`src/rtl/scan_hex_display.sv`:
```
// Time-multiplexed hex driver for common-anode 7-segment banks: one digit per SCAN_DIV clocks,
// frame-aligned value updates, leading-zero blanking and per-digit blink.
module scan_hex_display #(
  parameter int unsigned NUM_DIGITS     = 4,
  parameter int unsigned SCAN_DIV       = 50000,
  parameter int unsigned BLINK_FRAMES   = 64,
  parameter bit          SEG_ACTIVE_LOW = 1'b1,
  parameter bit          DIG_ACTIVE_LOW = 1'b1
) (
  input  logic                    i_clk,
  input  logic                    i_rst,
  input  logic                    i_load,
  input  logic [4*NUM_DIGITS-1:0] i_value,
  input  logic                    i_blank_lz,
  input  logic [NUM_DIGITS-1:0]   i_blink_en,
  output logic [6:0]              o_seg,
  output logic [NUM_DIGITS-1:0]   o_dig,
  output logic                    o_frame_done
);

  localparam int unsigned PrescW = $clog2(SCAN_DIV);
  localparam int unsigned IdxW   = (NUM_DIGITS > 1) ? $clog2(NUM_DIGITS) : 1;
  localparam int unsigned FrameW = (BLINK_FRAMES > 1) ? $clog2(BLINK_FRAMES) : 1;

  localparam logic [PrescW-1:0]     PrescMax = PrescW'(SCAN_DIV - 1);
  localparam logic [IdxW-1:0]       IdxMax   = IdxW'(NUM_DIGITS - 1);
  localparam logic [FrameW-1:0]     FrameMax = FrameW'(BLINK_FRAMES - 1);
  localparam logic [6:0]            SegOff   = {7{SEG_ACTIVE_LOW}};
  localparam logic [NUM_DIGITS-1:0] DigOff   = {NUM_DIGITS{DIG_ACTIVE_LOW}};

  logic [PrescW-1:0]       r_presc;
  logic [IdxW-1:0]         r_idx;
  logic [FrameW-1:0]       r_frame_cnt;
  logic                    r_blink_phase;
  logic [4*NUM_DIGITS-1:0] r_disp;
  logic [4*NUM_DIGITS-1:0] r_pend;
  logic                    r_pending;
  logic [6:0]              r_seg;
  logic [NUM_DIGITS-1:0]   r_dig;
  logic                    r_frame_done;

  logic                    w_tick;
  logic                    w_wrap;
  logic [3:0]              w_nib;
  logic                    w_upper_zero;
  logic                    w_lz;
  logic                    w_blink;
  logic                    w_blank;
  logic [6:0]              w_seg_d;
  logic [NUM_DIGITS-1:0]   w_dig_d;

  function automatic logic [6:0] hex_to_seg(input logic [3:0] nib);
    logic [6:0] code;
    unique case (nib)
      4'h0: code = 7'b1000000;
      4'h1: code = 7'b1111001;
      4'h2: code = 7'b0100100;
      4'h3: code = 7'b0110000;
      4'h4: code = 7'b0011001;
      4'h5: code = 7'b0010010;
      4'h6: code = 7'b0000010;
      4'h7: code = 7'b1111000;
      4'h8: code = 7'b0000000;
      4'h9: code = 7'b0010000;
      4'hA: code = 7'b0001000;
      4'hB: code = 7'b0000011;
      4'hC: code = 7'b1000110;
      4'hD: code = 7'b0100001;
      4'hE: code = 7'b0000110;
      4'hF: code = 7'b0001110;
    endcase
    return code;
  endfunction

  assign w_tick = (r_presc == PrescMax);
  assign w_wrap = w_tick && (r_idx == IdxMax);

  // Walk from the most significant digit down so w_upper_zero covers digits k..NUM_DIGITS-1.
  always_comb begin
    w_nib        = 4'h0;
    w_lz         = 1'b0;
    w_blink      = 1'b0;
    w_upper_zero = 1'b1;
    w_dig_d      = DigOff;
    for (int k = NUM_DIGITS - 1; k >= 0; k--) begin
      w_upper_zero = w_upper_zero && (r_disp[4*k +: 4] == 4'h0);
      if (IdxW'(k) == r_idx) begin
        w_nib      = r_disp[4*k +: 4];
        w_lz       = w_upper_zero && (k != 0);
        w_blink    = i_blink_en[k];
        w_dig_d[k] = ~DIG_ACTIVE_LOW;
      end
    end
  end

  always_comb begin
    w_blank = (w_blink && r_blink_phase) || (i_blank_lz && w_lz);
    w_seg_d = SEG_ACTIVE_LOW ? hex_to_seg(w_nib) : ~hex_to_seg(w_nib);
    if (w_blank) begin
      w_seg_d = SegOff;
    end
  end

  always_ff @(posedge i_clk or posedge i_rst) begin
    if (i_rst) begin
      r_presc       <= '0;
      r_idx         <= '0;
      r_frame_cnt   <= '0;
      r_blink_phase <= 1'b0;
    end else begin
      r_presc <= w_tick ? '0 : r_presc + PrescW'(1);
      if (w_tick) begin
        r_idx <= (r_idx == IdxMax) ? '0 : r_idx + IdxW'(1);
      end
      if (w_wrap) begin
        if (r_frame_cnt == FrameMax) begin
          r_frame_cnt   <= '0;
          r_blink_phase <= ~r_blink_phase;
        end else begin
          r_frame_cnt <= r_frame_cnt + FrameW'(1);
        end
      end
    end
  end

  // A load on the wrap cycle commits the older pending value and re-arms with the new one.
  always_ff @(posedge i_clk or posedge i_rst) begin
    if (i_rst) begin
      r_disp    <= '0;
      r_pend    <= '0;
      r_pending <= 1'b0;
    end else begin
      if (w_wrap && r_pending) begin
        r_disp <= r_pend;
      end
      if (i_load) begin
        r_pend    <= i_value;
        r_pending <= 1'b1;
      end else if (w_wrap) begin
        r_pending <= 1'b0;
      end
    end
  end

  always_ff @(posedge i_clk or posedge i_rst) begin
    if (i_rst) begin
      r_seg        <= SegOff;
      r_dig        <= DigOff;
      r_frame_done <= 1'b0;
    end else begin
      r_seg        <= w_seg_d;
      r_dig        <= w_dig_d;
      r_frame_done <= w_wrap;
    end
  end

  assign o_seg        = r_seg;
  assign o_dig        = r_dig;
  assign o_frame_done = r_frame_done;

endmodule

```
`config.mk`:
```
export PLATFORM = asap7
export DESIGN_NAME = scan_hex_display
export DESIGN_NICKNAME = d
export VERILOG_FILES = /design/src/rtl/scan_hex_display.sv
export SDC_FILE = /design/constraint.sdc
export NUM_CORES = 1
export LEC_CHECK = 0
export ABC_AREA = 1
export BUFFER_PORTS_ARGS = -buffer_cell BUFx2_ASAP7_75t_R
export CAP_MARGIN = 20
export CORE_MARGIN = 1
export CORE_UTILIZATION = 25
export CORNER = BC
export CTS_CLUSTER_DIAMETER = 30
export DETAILED_ROUTE_END_ITERATION = 12
export PLACE_DENSITY = 0.52
export SYNTH_ARGS = -nofsm -noshare
export SYNTH_HDL_FRONTEND = slang
export SYNTH_SLANG_ARGS = --single-unit
```
`constraint.sdc`:
```
# times in ps, capacitances in fF
create_clock -name i_clk -period 270 [get_ports i_clk]
set_input_delay 54 -clock i_clk [delete_from_list [all_inputs] [get_ports i_clk]]
set_output_delay 54 -clock i_clk [all_outputs]
set_load 1 [all_outputs]
```
Word-level counts from Yosys, hierarchy flattened
Memory sizes are Yosys's and may differ from the RTL's.
Index checks and enable logic that the tools add are counted.
{"block": "word_totals", "reg_bits": 70, "latch_bits": 0, "mem_bits_rw": 0, "mem_bits_ro": 112, "inputBits": 24, "output_inout_bits": 12, "word_cells": 56, "mem_count": 1}
{"memory": "(name not given)", "words": 16, "word_bits": 7, "rd": 1, "rd_ports_with_merged_regs": 0, "write_ports": 0, "line": "54", "rtl": "unique case (nib)"}
{"block": "classes", "add_sub_neg": 3, "multipliers": 0, "div_mod_pow": 0, "order_cmp": 0, "n_eq_ne": 6, "shifts": 0, "mux": 22, "bitwise_logic": 1, "reduce_logical": 13}
{"op": "16-bit by 1-bit adder with 16-bit output, second input constant", "count": 1}
{"op": "16-bit equality test, second input constant", "count": 1}
{"op": "16-bit two-way mux", "count": 1}
{"op": "4-bit two-way mux", "count": 4}
{"op": "1-bit two-way mux", "count": 14}
{"op": "4-bit zero test", "count": 3}
{"op": "7-bit two-way mux", "count": 1}
{"op": "6-bit by 1-bit adder with 6-bit output, second input constant", "count": 1}
{"op": "6-bit equality test, second input constant", "count": 1}
{"op": "1-bit logical AND", "count": 6}
{"op": "6-bit two-way mux", "count": 1}
{"op": "2-bit equality test, first input constant", "count": 2}
{"op": "2-bit by 1-bit adder with 2-bit output, second input constant", "count": 1}
{"op": "1-bit by 2-bit equality test with 1-bit output, first input constant", "count": 1}
{"op": "2-bit equality test, second input constant", "count": 1}
{"op": "2-bit zero test", "count": 1}
{"op": "2-bit two-way mux", "count": 1}
{"op": "2-bit AND reduction", "count": 1}
{"op": "2-bit nonzero test", "count": 1}
{"op": "1-bit logical OR", "count": 1}
{"op": "1-bit NOT", "count": 1}

Longest topological paths before layout
Gate-level depths: netlist of run 1.
{"block": "depth", "word_depth": 8, "depth_mapped": 11, "depth_no_buf": 10}

Least setup slack after synthesis of run 1
Ideal clock, no wire load.
{"block": "synth_path", "kind": "register to register", "from": "register r_idx[1]", "to": "register r_seg[3] (netlist: o_seg[3])", "setup_ps": 15.0, "arrival_ps": 195.1, "required_time_ps": 255.0, "slack_ps": 59.9, "path_stages_with_launch": 9, "n_path_buf": 1, "period_less_slack_ps": 210.1, "path_cell_list": "DFFASRHQNx1 BUFx12f NOR2x2 AND2x2 OAI21x1 AOI21x1 AOI21x1 NAND2x1 NAND2x2"}
{"block": "synth_between", "elab_chain_len": 8, "elab_cells_between_ends": 21, "cone_classes": "3 x eq/ne; 13 x mux; 4 x reduce/logical; 1 x memory"}
{"element": "from (decl)", "line": "32", "rtl": "logic [IdxW-1:0] r_idx;"}
{"element": "from (signal assigned)", "line": "113", "rtl": "r_idx <= (r_idx == IdxMax) ? '0 : r_idx + IdxW'(1);"}
{"element": "branches (longest 7 deep; another with memory read 16 x 7 bit)"}
{"element": "7-bit two-way mux *", "line": "99", "rtl": "if (w_blank) begin"}
{"element": "named net w_seg_d[3]", "line": "49", "rtl": "logic [6:0] w_seg_d;"}
{"element": "to (signal assigned)", "line": "147", "rtl": "r_seg <= SegOff;"}
{"element": "to (signal assigned)", "line": "151", "rtl": "r_seg <= w_seg_d;"}
{"element": "to (decl)", "line": "38", "rtl": "logic [6:0] r_seg;"}
Mark *: on every way through the listed nets, which the timed path passes.
A chain may end at the register's enable or synchronous reset.

Worst setup path after layout of run 1
Same ends and word-level chain as after synthesis.

==> summary.txt, run 1 <==
Floorplan
  • Die area: 301 um2
  • Core ar.: 231 um2
  • # IOs: 36
  • Initial Utilization: 0.255
  • Die Span Y: 17.4 um
  • Die W: 17.4 um
  • Rows: 56

Final layout
  • Ant. Diodes: 0
  • Post-Route Utilization: 0.297
  • Fin nets: 538
  • Area growth from synthesis to layout: 16.3%
  • Share of cells above drive strength 1: 0.202

Clock network
  • TritonCTS clock tree: done
  • Total CTS buffers: 9
  • Post-CTS Setup Bufs: 0
  • Reg clk slew, reported paths: 17 ps
  • Clock Sinks: 70
  • CTS root buf: BUFx4
  • Hold buffer count at CTS: 0
  • H-tree level count: 3
  • Longest Clk Path Bufs: 2
  • Post-CTS Resized: 0
  • Clock Latency Late Sink: 47 ps

Synth
  • Distinct cells, synth: 31
  • Synthesized area: 58.9 um2
  • Synth Instances: 406
  • Ys async rst share: 1.00
  • FF+latch count, synth: 70
  • Top cells by count, synth: DFFASRHQNx1, INVx1, NOR2x1
  • Ys Warns: 1
  • Synth area leader: DFFASRHQNx1
  • Post-synth top flop: DFFASRHQNx1
  • Largest cells by area after synthesis: DFFASRHQNx1, OAI21x1, NOR2x1, NAND2x1, NAND3x1
  • Syn Area/Cell: 0.145 um2
  • Post-synth top area share: 0.450
  • Seq/Total Area, Yosys: 0.450

Critical path
  • Worst-path cell chain: BUFx3 > AOI21x1 > NOR2x1 > OAI21x1 > AOI21x1 > AOI21x1 > NAND2x1 > NAND2x2
  • Nature of the critical path endpoint: flop
  • Worst path slowest cell: DFFASRHQNx1
  • Worst Path Required: 303 ps
  • Most used cell, CP: AOI21x1
  • Slowest cell delay on critical path: 71 ps
  • Worst-path maximum fanout: 8
  • CP Data Arrival Time: 269 ps
  • WS Path Type: flop to flop
  • Reg2reg path depth: 8
  • Startpoint types: flop

Pwr
  • Total design power: 0.606 mW
  • Cell Pwr Density: 8830 nW/um2
  • Internal power: 0.430 mW
  • Leakage: 33.0 nW
  • Share of total power in sequential cells: 0.431
  • Clock Power Share: 0.490
  • Sw Share: 0.291
  • IR drop worst, VDD: 2.65 mV
  • Gate power share: 0.078
  • Switching Power: 0.176 mW

STA
  • Pins Over Slew Limit: 0
  • Max-slew headroom: 0.521
  • Final Hold Fails: 0
  • Period minus WS final: 236 ps
  • Period utilization: 0.873
  • RSZ-0062 raised after global routing: no
  • Final Skew: 2.68 ps
  • Fmax: 4240 MHz
  • Setup TNS: 0 ps
  • Endpoints failing setup: 0
  • Worst-Margin Slew: 153 ps

Run status
  • Outcome: complete, no violations

Detailed routing
  • Drt total wl: 938 um
  • Starting DRT DRC Count: 77
  • Wire per inst: 1.49 um
  • Drt pass-1 iters: 3
  • DR vias: 3366
  • Routed Antenna Nets: 0
  • DR vias/cell: 5.33
  • Drt drc: 0

Global route
  • Global route overflow: 0
  • Global-route wire length before repair: 1600 um
  • Pin count of the biggest net entering global routing: 34
  • Global router's overall resource usage: 0.0411
  • Vias in the first global route: 3287

Job
  • Max Cap Viol: 0

Place
  • Placer congestion estimate: 0.538
  • Post-DP HPWL: 725 um
  • Port bufs: 35

Hold path
  • Hold WC Path Type: input port to async pin
-- final cells by class --
cell class	instances	area [um2]
inverter	78	3.65
clock inverter	2	0.146
timing repair buffer	41	3.13
clock buffer	14	1.71
multi-input combinational	244	27.1
tap	112	3.27
fill	1076	162
sequential	70	26.5
tie	70	3.06
-- critical path: cells and delay by family (launching register included) --
kind,cells,cell delay (ps)
AOI/OAI and AO/OA,4,84
and+or+nand+nor,3,30
DFF,1,71
buffers and inverters,1,34
-- layer usage --
metal	up-vias	track usage	routed length, um
M7	-	0	0
M6	0	0	0
M5	0	0.0180	28
M4	21	0.0118	49
M3	86	0.0696	412
M2	1866	0.105	447
M1	1393	-	-
-- flip-flops by register name (all words and copies together), names as in the netlist, 2 cells and up --
| register | count |
|---|---|
| r_disp | 16 |
| r_pend | 16 |
| r_presc | 16 |
| o_seg | 7 |
| r_frame_cnt | 6 |
| o_dig | 4 |
| r_idx | 2 |
-- logic make-up after synthesis --
kind of cell              count (synthesis)  share of synthesized area
xor gates and xnor gates                 15                     0.0408
buffers and inverters                    91                     0.0895
and+or+nand+nor                         151                      0.276
AOI/OAI and AO/OA                        78                      0.142
DFF                                      70                      0.450
other                                     1                   0.000742
-- power by group through the flow --
stage                     Combinational (mW)  Clock, mW  Sequential (mW)
final                                 0.0474      0.297            0.261
after global routing                  0.0514      0.316            0.262
after CTS                             0.0478      0.305            0.261
after detailed placement              0.0478          0            0.268
after global placement                0.0474          0            0.268
after floorplan                       0.0363          0            0.268
-- metrics by stage --
stage | hold WS [ps] | worst slack, ps | cells | cell area (um2)
CTS | 14.4 | 34.3 | 631 | 68.6
detailed placement | 37.9 | 37.5 | 615 | 66.7
global placement | 36.7 | 40.6 | 615 | 66.7
finish | 15.2 | 34.2 | 631 | 68.6
floorplan | 35.0 | 20.0 | 475 | 62.0
global route | 13.3 | 26.3 | 631 | 68.6
-- path summary, 6_finish.rpt --
kind                             start    endpoint  slack [ps]
max                           r_idx[1]    o_seg[3]          34
min                              i_rst  r_pend[11]          15
max reg2reg                   r_idx[1]    o_seg[3]          34
min reg2reg                 r_presc[0]  r_presc[0]          36
max in group asynchronous        i_rst    o_seg[4]         170
min in group i_clk         i_value[11]  r_pend[11]          17
-- placed cells by master, fill, tap and decap left out, drive strengths merged --
cell	Yosys	layout
AND2	9	9
AND3	6	6
AO21	23	23
AOI21	14	14
BUF	13	55
DFFASRHQN	70	70
INV	78	80
NAND2	51	51
NAND3	24	24
NOR2	50	50
NOR3	8	8
OA21	4	4
OAI21	36	36
OAI22	1	1
OR2	1	1
OR3	1	1
OR4	1	1
TIEHI	1	70
XNOR2	1	1
XOR2	14	14
No activity file was read; power rests on OpenSTA's default activity.
==> run 2: changes to the inputs <==
CORE_UTILIZATION = 60   (was 25)
PLACE_DENSITY = 0.92   (was 0.52)
==> summary.txt, run 2 (synthesis results as in run 1) <==
Run status
  • Outcome: complete, no violations

Critical path
  • Nature of the critical path endpoint: flop
  • Slowest cell delay on critical path: 72 ps (about the same)
  • Bufs and invs on worst path: 1 (unchanged)
  • Worst-path cell chain: BUFx3 > AOI21x1 > NOR2x1 > OAI21x1 > AOI21x1 > AOI21x1 > NAND2x1 > NAND2x2
  • Worst-path maximum fanout: 8 (unchanged)
  • WS Path Type: flop to flop
  • Worst path slowest cell: DFFASRHQNx1
  • Most used cell, CP: AOI21x1
  • Worst Path Required: 305 ps (+2 ps)
  • CP delay by family, top: compound AO/OA/AOI/OAI gates
  • Startpoint types: flop
  • CP Data Arrival Time: 270 ps (about the same)

STA
  • Period utilization: 0.872 (-0.00120)
  • Period minus WS final: 235 ps (-0.324 ps)
  • Endpoints failing setup: 0 (unchanged)
  • Final Hold Fails: 0 (unchanged)
  • Worst-Margin Slew: 153 ps (-0.219 ps)
  • Setup TNS: 0 ps (unchanged)
  • Final Skew: 4.59 ps (+1.91 ps)
  • Fmax: 4250 MHz (+0.14%)
  • RSZ-0062 raised after global routing: no
  • Pins Over Slew Limit: 0 (unchanged)
  • Max-slew headroom: 0.522 (+0.000683)
  • Worst setup margin: 34.5 ps (+0.324 ps)

Detailed routing
  • Drt pass-1 iters: 3 (unchanged)
  • Routed Antenna Nets: 0 (unchanged)
  • DR vias/cell: 5.89 (+10%)
  • Drt drc: 0 (unchanged)
  • Starting DRT DRC Count: 74 (-3.9%)
  • Wire per inst: 1.45 um (-2.2%)
  • DR vias: 3481 (+3.4%)
  • Drt total wl: 859 um (-8.4%)

Pwr
  • Cell Pwr Density: 8170 nW/um2 (-7.5%)
  • IR drop worst, VDD: 2.82 mV (+6.4%)
  • Leakage: 32.5 nW (-1.4%)
  • Total design power: 0.547 mW (-9.7%)

Final layout
  • Largest registers: r_disp x16, r_pend x16, r_presc x16
  • Ant. Diodes: 0 (unchanged)
  • Area growth from synthesis to layout: 13.6%
  • # fillers: 477 (-56%)
  • Final Non-Filler Cells: 591 (-6.3%)
  • Most frequent cells in the layout: DFFASRHQNx1, TIEHIx1, INVx1
  • Fin nets: 538 (unchanged)
  • Fin area: 67.0 um2 (-2.3%)
  • Share of cells above drive strength 1: 0.202 (unchanged)

Global route
  • Vias in the first global route: 3481 (+5.9%)
  • Pin count of the biggest net entering global routing: 34 (unchanged)
  • Global router's overall resource usage: 0.0833 (+0.0422)
  • Global-route wire length before repair: 1520 um (-5.0%)
  • Global route overflow: 0 (unchanged)

Place
  • DP Worst Slack: 40.3 ps (+2.77 ps)
  • Placer congestion estimate: 0.575 (+6.8%)
  • Port bufs: 35 (unchanged)
  • Post-DP Area: 65.6 um2 (-1.7%)
  • Post-DP HPWL: 673 um (-7.1%)
  • Inst Count DP: 575 (-6.5%)

Floorplan
  • Rows: 36 (-36%)
  • Core ar.: 96.1 um2 (-58%)
  • Die Span Y: 11.9 um (-31%)
  • # IOs: 36 (unchanged)
  • Die W: 11.9 um (-31%)
  • Initial Utilization: 0.614 (+0.359)
  • Die area: 142 um2 (-53%)

Clock network
  • Hold buffer count at CTS: 0 (unchanged)
  • Clock Latency Late Sink: 49 ps (+2 ps)
  • H-tree level count: 3 (unchanged)
  • Clock Sinks: 70 (unchanged)
  • Total CTS buffers: 9 (unchanged)
  • Reg clk slew, reported paths: 30 ps (+13 ps)
  • Post-CTS Setup Bufs: 0 (unchanged)
  • Post-CTS Resized: 0 (unchanged)
  • Longest Clk Path Bufs: 2 (unchanged)
  • TritonCTS clock tree: done
  • CTS root buf: BUFx2

Hold path
  • Hold WC Path Type: input port to flop

Job
  • Max Cap Viol: 0 (unchanged)
run 2: cell types whose count changed in the layout (fill, tap and decap cells not counted), sizes merged:
cell  previous run  this run
BUF             55        51
INV             80        84
run 2: power by group:
part | total (mW) | internal (mW) | switching (mW)
sequential | 0.260 | 0.254 | 0.00628
combinational | 0.0480 | 0.0159 | 0.0320
clock | 0.239 | 0.0850 | 0.154
total | 0.547 | 0.355 | 0.192
run 2: worst register-to-register path: stages, from the launching register on:
cell and delay, ps:
DFFASRHQNx1 72, BUFx3 35, AOI21x1 15, NOR2x1 10, OAI21x1 33, AOI21x1 21, AOI21x1 17, NAND2x1 13
NAND2x2 8
run 2: path summary, 6_finish.rpt:
check / start / end / slack, ps / cells past startpoint
min reg2reg: r_presc[0] / r_presc[0] / 36 / 0
max reg2reg: r_idx[1] / o_seg[3] / 35 / 8
min: i_value[2] / r_pend[2] / 13 / 2
max in group asynchronous: i_rst / r_idx[0] / 169 / 3
min in group asynchronous: i_rst / r_disp[11] / 22 / 2
max: r_idx[1] / o_seg[3] / 35 / 8
run 2: metrics by stage:
step                      hold slack [ps]  utilization
final                                13.4        0.697
after global routing                 10.8        0.697
after CTS                            13.2        0.697
after detailed placement             37.2        0.683
after global placement               36.7        0.683
after floorplan                      35.0            -
run 2: cell type report:
type / instances / area (um2) / area share
timing repair buffer: 41 / 3.13 / 0.0468
inverter: 78 / 3.65 / 0.0544
clock inverter: 6 / 0.525 / 0.00784
tap: 72 / 2.10 / 0.0313
multi-input combinational: 244 / 27.1 / 0.404
sequential: 70 / 26.5 / 0.396
clock buffer: 10 / 0.889 / 0.0133
tie: 70 / 3.06 / 0.0457
run 2: metal layers:
| layer | vias to the layer above | wire (um) | global-route usage |
|---|---|---|---|
| M2 | 1906 | 302 | 0.180 |
| M5 | 0 | 25 | 0.0317 |
| M7 | - | 0 | 0 |
| M1 | 1393 | - | - |
| M6 | 0 | 0 | 0 |
| M3 | 164 | 443 | 0.172 |
| M4 | 18 | 89 | 0.0257 |
==> run 3: changes to the inputs <==
CELL_PAD_IN_SITES_DETAIL_PLACEMENT = 0   (was unset)
CELL_PAD_IN_SITES_GLOBAL_PLACEMENT = 2   (was unset)
CORE_UTILIZATION = 43   (was 60)
CTS_BUF_LIST = BUFx8_ASAP7_75t_R   (was unset)
PLACE_DENSITY = 0.94   (was 0.92)
==> summary.txt, run 3 (synthesis results as in run 1) <==
Pwr
  • Internal power: 0.454 mW (+28%)
  • Switching Power: 0.197 mW (+2.5%)
  • Share of total power in sequential cells: 0.403 (-0.073)
  • Leakage: 33.5 nW (+3.0%)
  • Gate power share: 0.073 (-0.015)
  • Cell Pwr Density: 9530 nW/um2 (+17%)
  • Clock Power Share: 0.524 (+0.088)
  • IR drop worst, VDD: 3.54 mV (+26%)
  • Sw Share: 0.302 (-0.0487)

Clock network
  • Post-CTS Setup Bufs: 0 (unchanged)
  • Reg clk slew, reported paths: 13 ps (-17 ps)
  • Longest Clk Path Bufs: 2 (unchanged)
  • Hold buffer count at CTS: 0 (unchanged)
  • Post-CTS Resized: 0 (unchanged)
  • TritonCTS clock tree: done
  • Clock Sinks: 70 (unchanged)
  • Total CTS buffers: 9 (unchanged)
  • CTS root buf: BUFx8
  • H-tree level count: 3 (unchanged)
  • Clock Latency Late Sink: 41 ps (-8 ps)

Global route
  • Global router's overall resource usage: 0.0602 (-0.0231)
  • Pin count of the biggest net entering global routing: 34 (unchanged)
  • Global-route wire length before repair: 1480 um (-2.8%)
  • Vias in the first global route: 3306 (-5.0%)
  • Global route overflow: 0 (unchanged)

Detailed routing
  • Drt total wl: 830 um (-3.4%)
  • Routed Antenna Nets: 0 (unchanged)
  • DR vias: 3378 (-3.0%)
  • Starting DRT DRC Count: 89 (+20%)
  • Drt pass-1 iters: 3 (unchanged)
  • Wire per inst: 1.37 um (-5.6%)
  • Drt drc: 0 (unchanged)
  • DR vias/cell: 5.58 (-5.2%)

Place
  • Placer congestion estimate: 0.545 (-5.2%)
  • Post-DP HPWL: 646 um (-4.0%)
  • Port bufs: 35 (unchanged)
  • Post-DP Area: 66.0 um2 (+0.71%)

Critical path
  • CP delay by family, top: compound AO/OA/AOI/OAI gates
  • Register-to-register setup slack: 37 ps (+2 ps)
  • Bufs and invs on worst path: 1 (unchanged)
  • Worst r2r src: r_idx[1]
  • Slowest cell delay on critical path: 69 ps (-3 ps)
  • Most used cell, CP: AOI21x1
  • WS Path Type: flop to flop
  • Worst-path cell chain: BUFx3 > AOI21x1 > NOR2x1 > OAI21x1 > AOI21x1 > AOI21x1 > NAND2x1 > NAND2x2
  • Worst path slowest cell: DFFASRHQNx1
  • Reg2reg path depth: 8 (unchanged)
  • Startpoint types: flop
  • Worst-path maximum fanout: 8 (unchanged)
  • Nature of the critical path endpoint: flop
  • CP Data Arrival Time: 260 ps (-10 ps)
  • Worst Path Required: 297 ps (-8 ps)
  • End of the worst register-to-register path: o_seg[3]

Final layout
  • Most frequent cells in the layout: DFFASRHQNx1, TIEHIx1, INVx1
  • Ant. Diodes: 0 (unchanged)
  • Share of cells above drive strength 1: 0.202 (unchanged)
  • Fin nets: 538 (unchanged)
  • Largest registers: r_disp x16, r_pend x16, r_presc x16
  • Fin area: 68.3 um2 (+2.0%)
  • Area growth from synthesis to layout: 15.9%

Floorplan
  • Core ar.: 135 um2 (+41%)
  • Rows: 43 (+19%)
  • Initial Utilization: 0.435 (-0.178)
  • Die area: 188 um2 (+32%)
  • Die Span Y: 13.7 um (+15%)
  • # IOs: 36 (unchanged)
  • Die W: 13.7 um (+15%)

STA
  • Setup TNS: 0 ps (unchanged)
  • Max-slew headroom: 0.526 (+0.00399)
  • Worst-Margin Slew: 152 ps (-1.28 ps)
  • Final Hold Fails: 0 (unchanged)
  • Final Skew: 2.37 ps (-2.22 ps)
  • Fmax: 4290 MHz (+1.0%)
  • Period minus WS final: 233 ps (-2.44 ps)
  • Pins Over Slew Limit: 0 (unchanged)
  • RSZ-0062 raised after global routing: no
  • Endpoints failing setup: 0 (unchanged)
  • Period utilization: 0.863 (-0.00903)

Hold path
  • Hold_sp: i_value[15]
  • Hold path depth: 2 (unchanged)
  • Hold WC Path Type: input port to flop
  • End of the worst hold path: r_pend[15]

Job
  • Max Cap Viol: 0 (unchanged)

Run status
  • Outcome: complete, no violations
==> run 3: changes by cell type in the layout (fill, tap and decap cells not counted) <==
cell / delta
BUFx2: -9
BUFx12: -1
INVx4: -1
INVx5: +1
BUFx6f: +1
BUFx8: +10
BUFx3: -1
==> run 3: stage by stage <==
step	std cells	worst slack [ps]	hold WS, ps	power (mW)	utilization
detailed placement	589	39.1	37.2	0.316	0.488
CTS	605	36.9	22.8	0.659	0.505
finish	605	36.9	23.8	0.651	0.505
global placement	589	43.4	36.8	0.316	0.488
global route	605	26.0	21.4	0.676	0.505
floorplan	475	20.0	35.0	0.305	-
==> run 3: worst reg2reg max path, delay by kind of cell (launching register included) <==
kind,cells,stage delay (ps)
AOI/OAI and AO/OA,4,86
buffers and inverters,1,35
DFF,1,69
and+or+nand+nor,3,31
==> run 3: layout make-up <==
cell class	instances	area (um2)
repair buffers	41	3.19
multi-input cells	244	27.1
well taps	86	2.51
tie cells	70	3.06
fillers	754	67.1
inverters	78	3.65
clock buffers	10	1.75
clock inverters	6	0.539
flip-flops and latches	70	26.5
==> run 3: worst max-delay path by stage <==
stage,cells past startpoint,from,endpoint,slack [ps]
2_1_floorplan,1,i_rst,o_dig[0],20
3_3_place_gp,8,r_idx[1],o_seg[3],43
3_5_place_dp,8,r_idx[1],o_seg[3],39
4_1_cts,8,r_idx[1],o_seg[3],37
5_1_grt,8,r_idx[1],o_seg[3],26
6_report,8,r_idx[1],o_seg[3],37
==> run 3: power groups by stage <==
stage / logic, mW / registers, mW / clock network, mW
6_report: 0.0476 / 0.262 / 0.341
5_1_grt: 0.0515 / 0.263 / 0.361
4_1_cts: 0.0478 / 0.263 / 0.348
3_5_place_dp: 0.0477 / 0.268 / 0
3_3_place_gp: 0.0472 / 0.268 / 0
2_1_floorplan: 0.0363 / 0.268 / 0
==> run 3: layer usage <==
metal  GRT usage  wire (um)  up-vias
M7             0          0        -
M6             0          0        0
M5        0.0280         28        0
M4        0.0200         55       21
M3         0.110        387      112
M2         0.139        359     1852
M1             -          -     1393
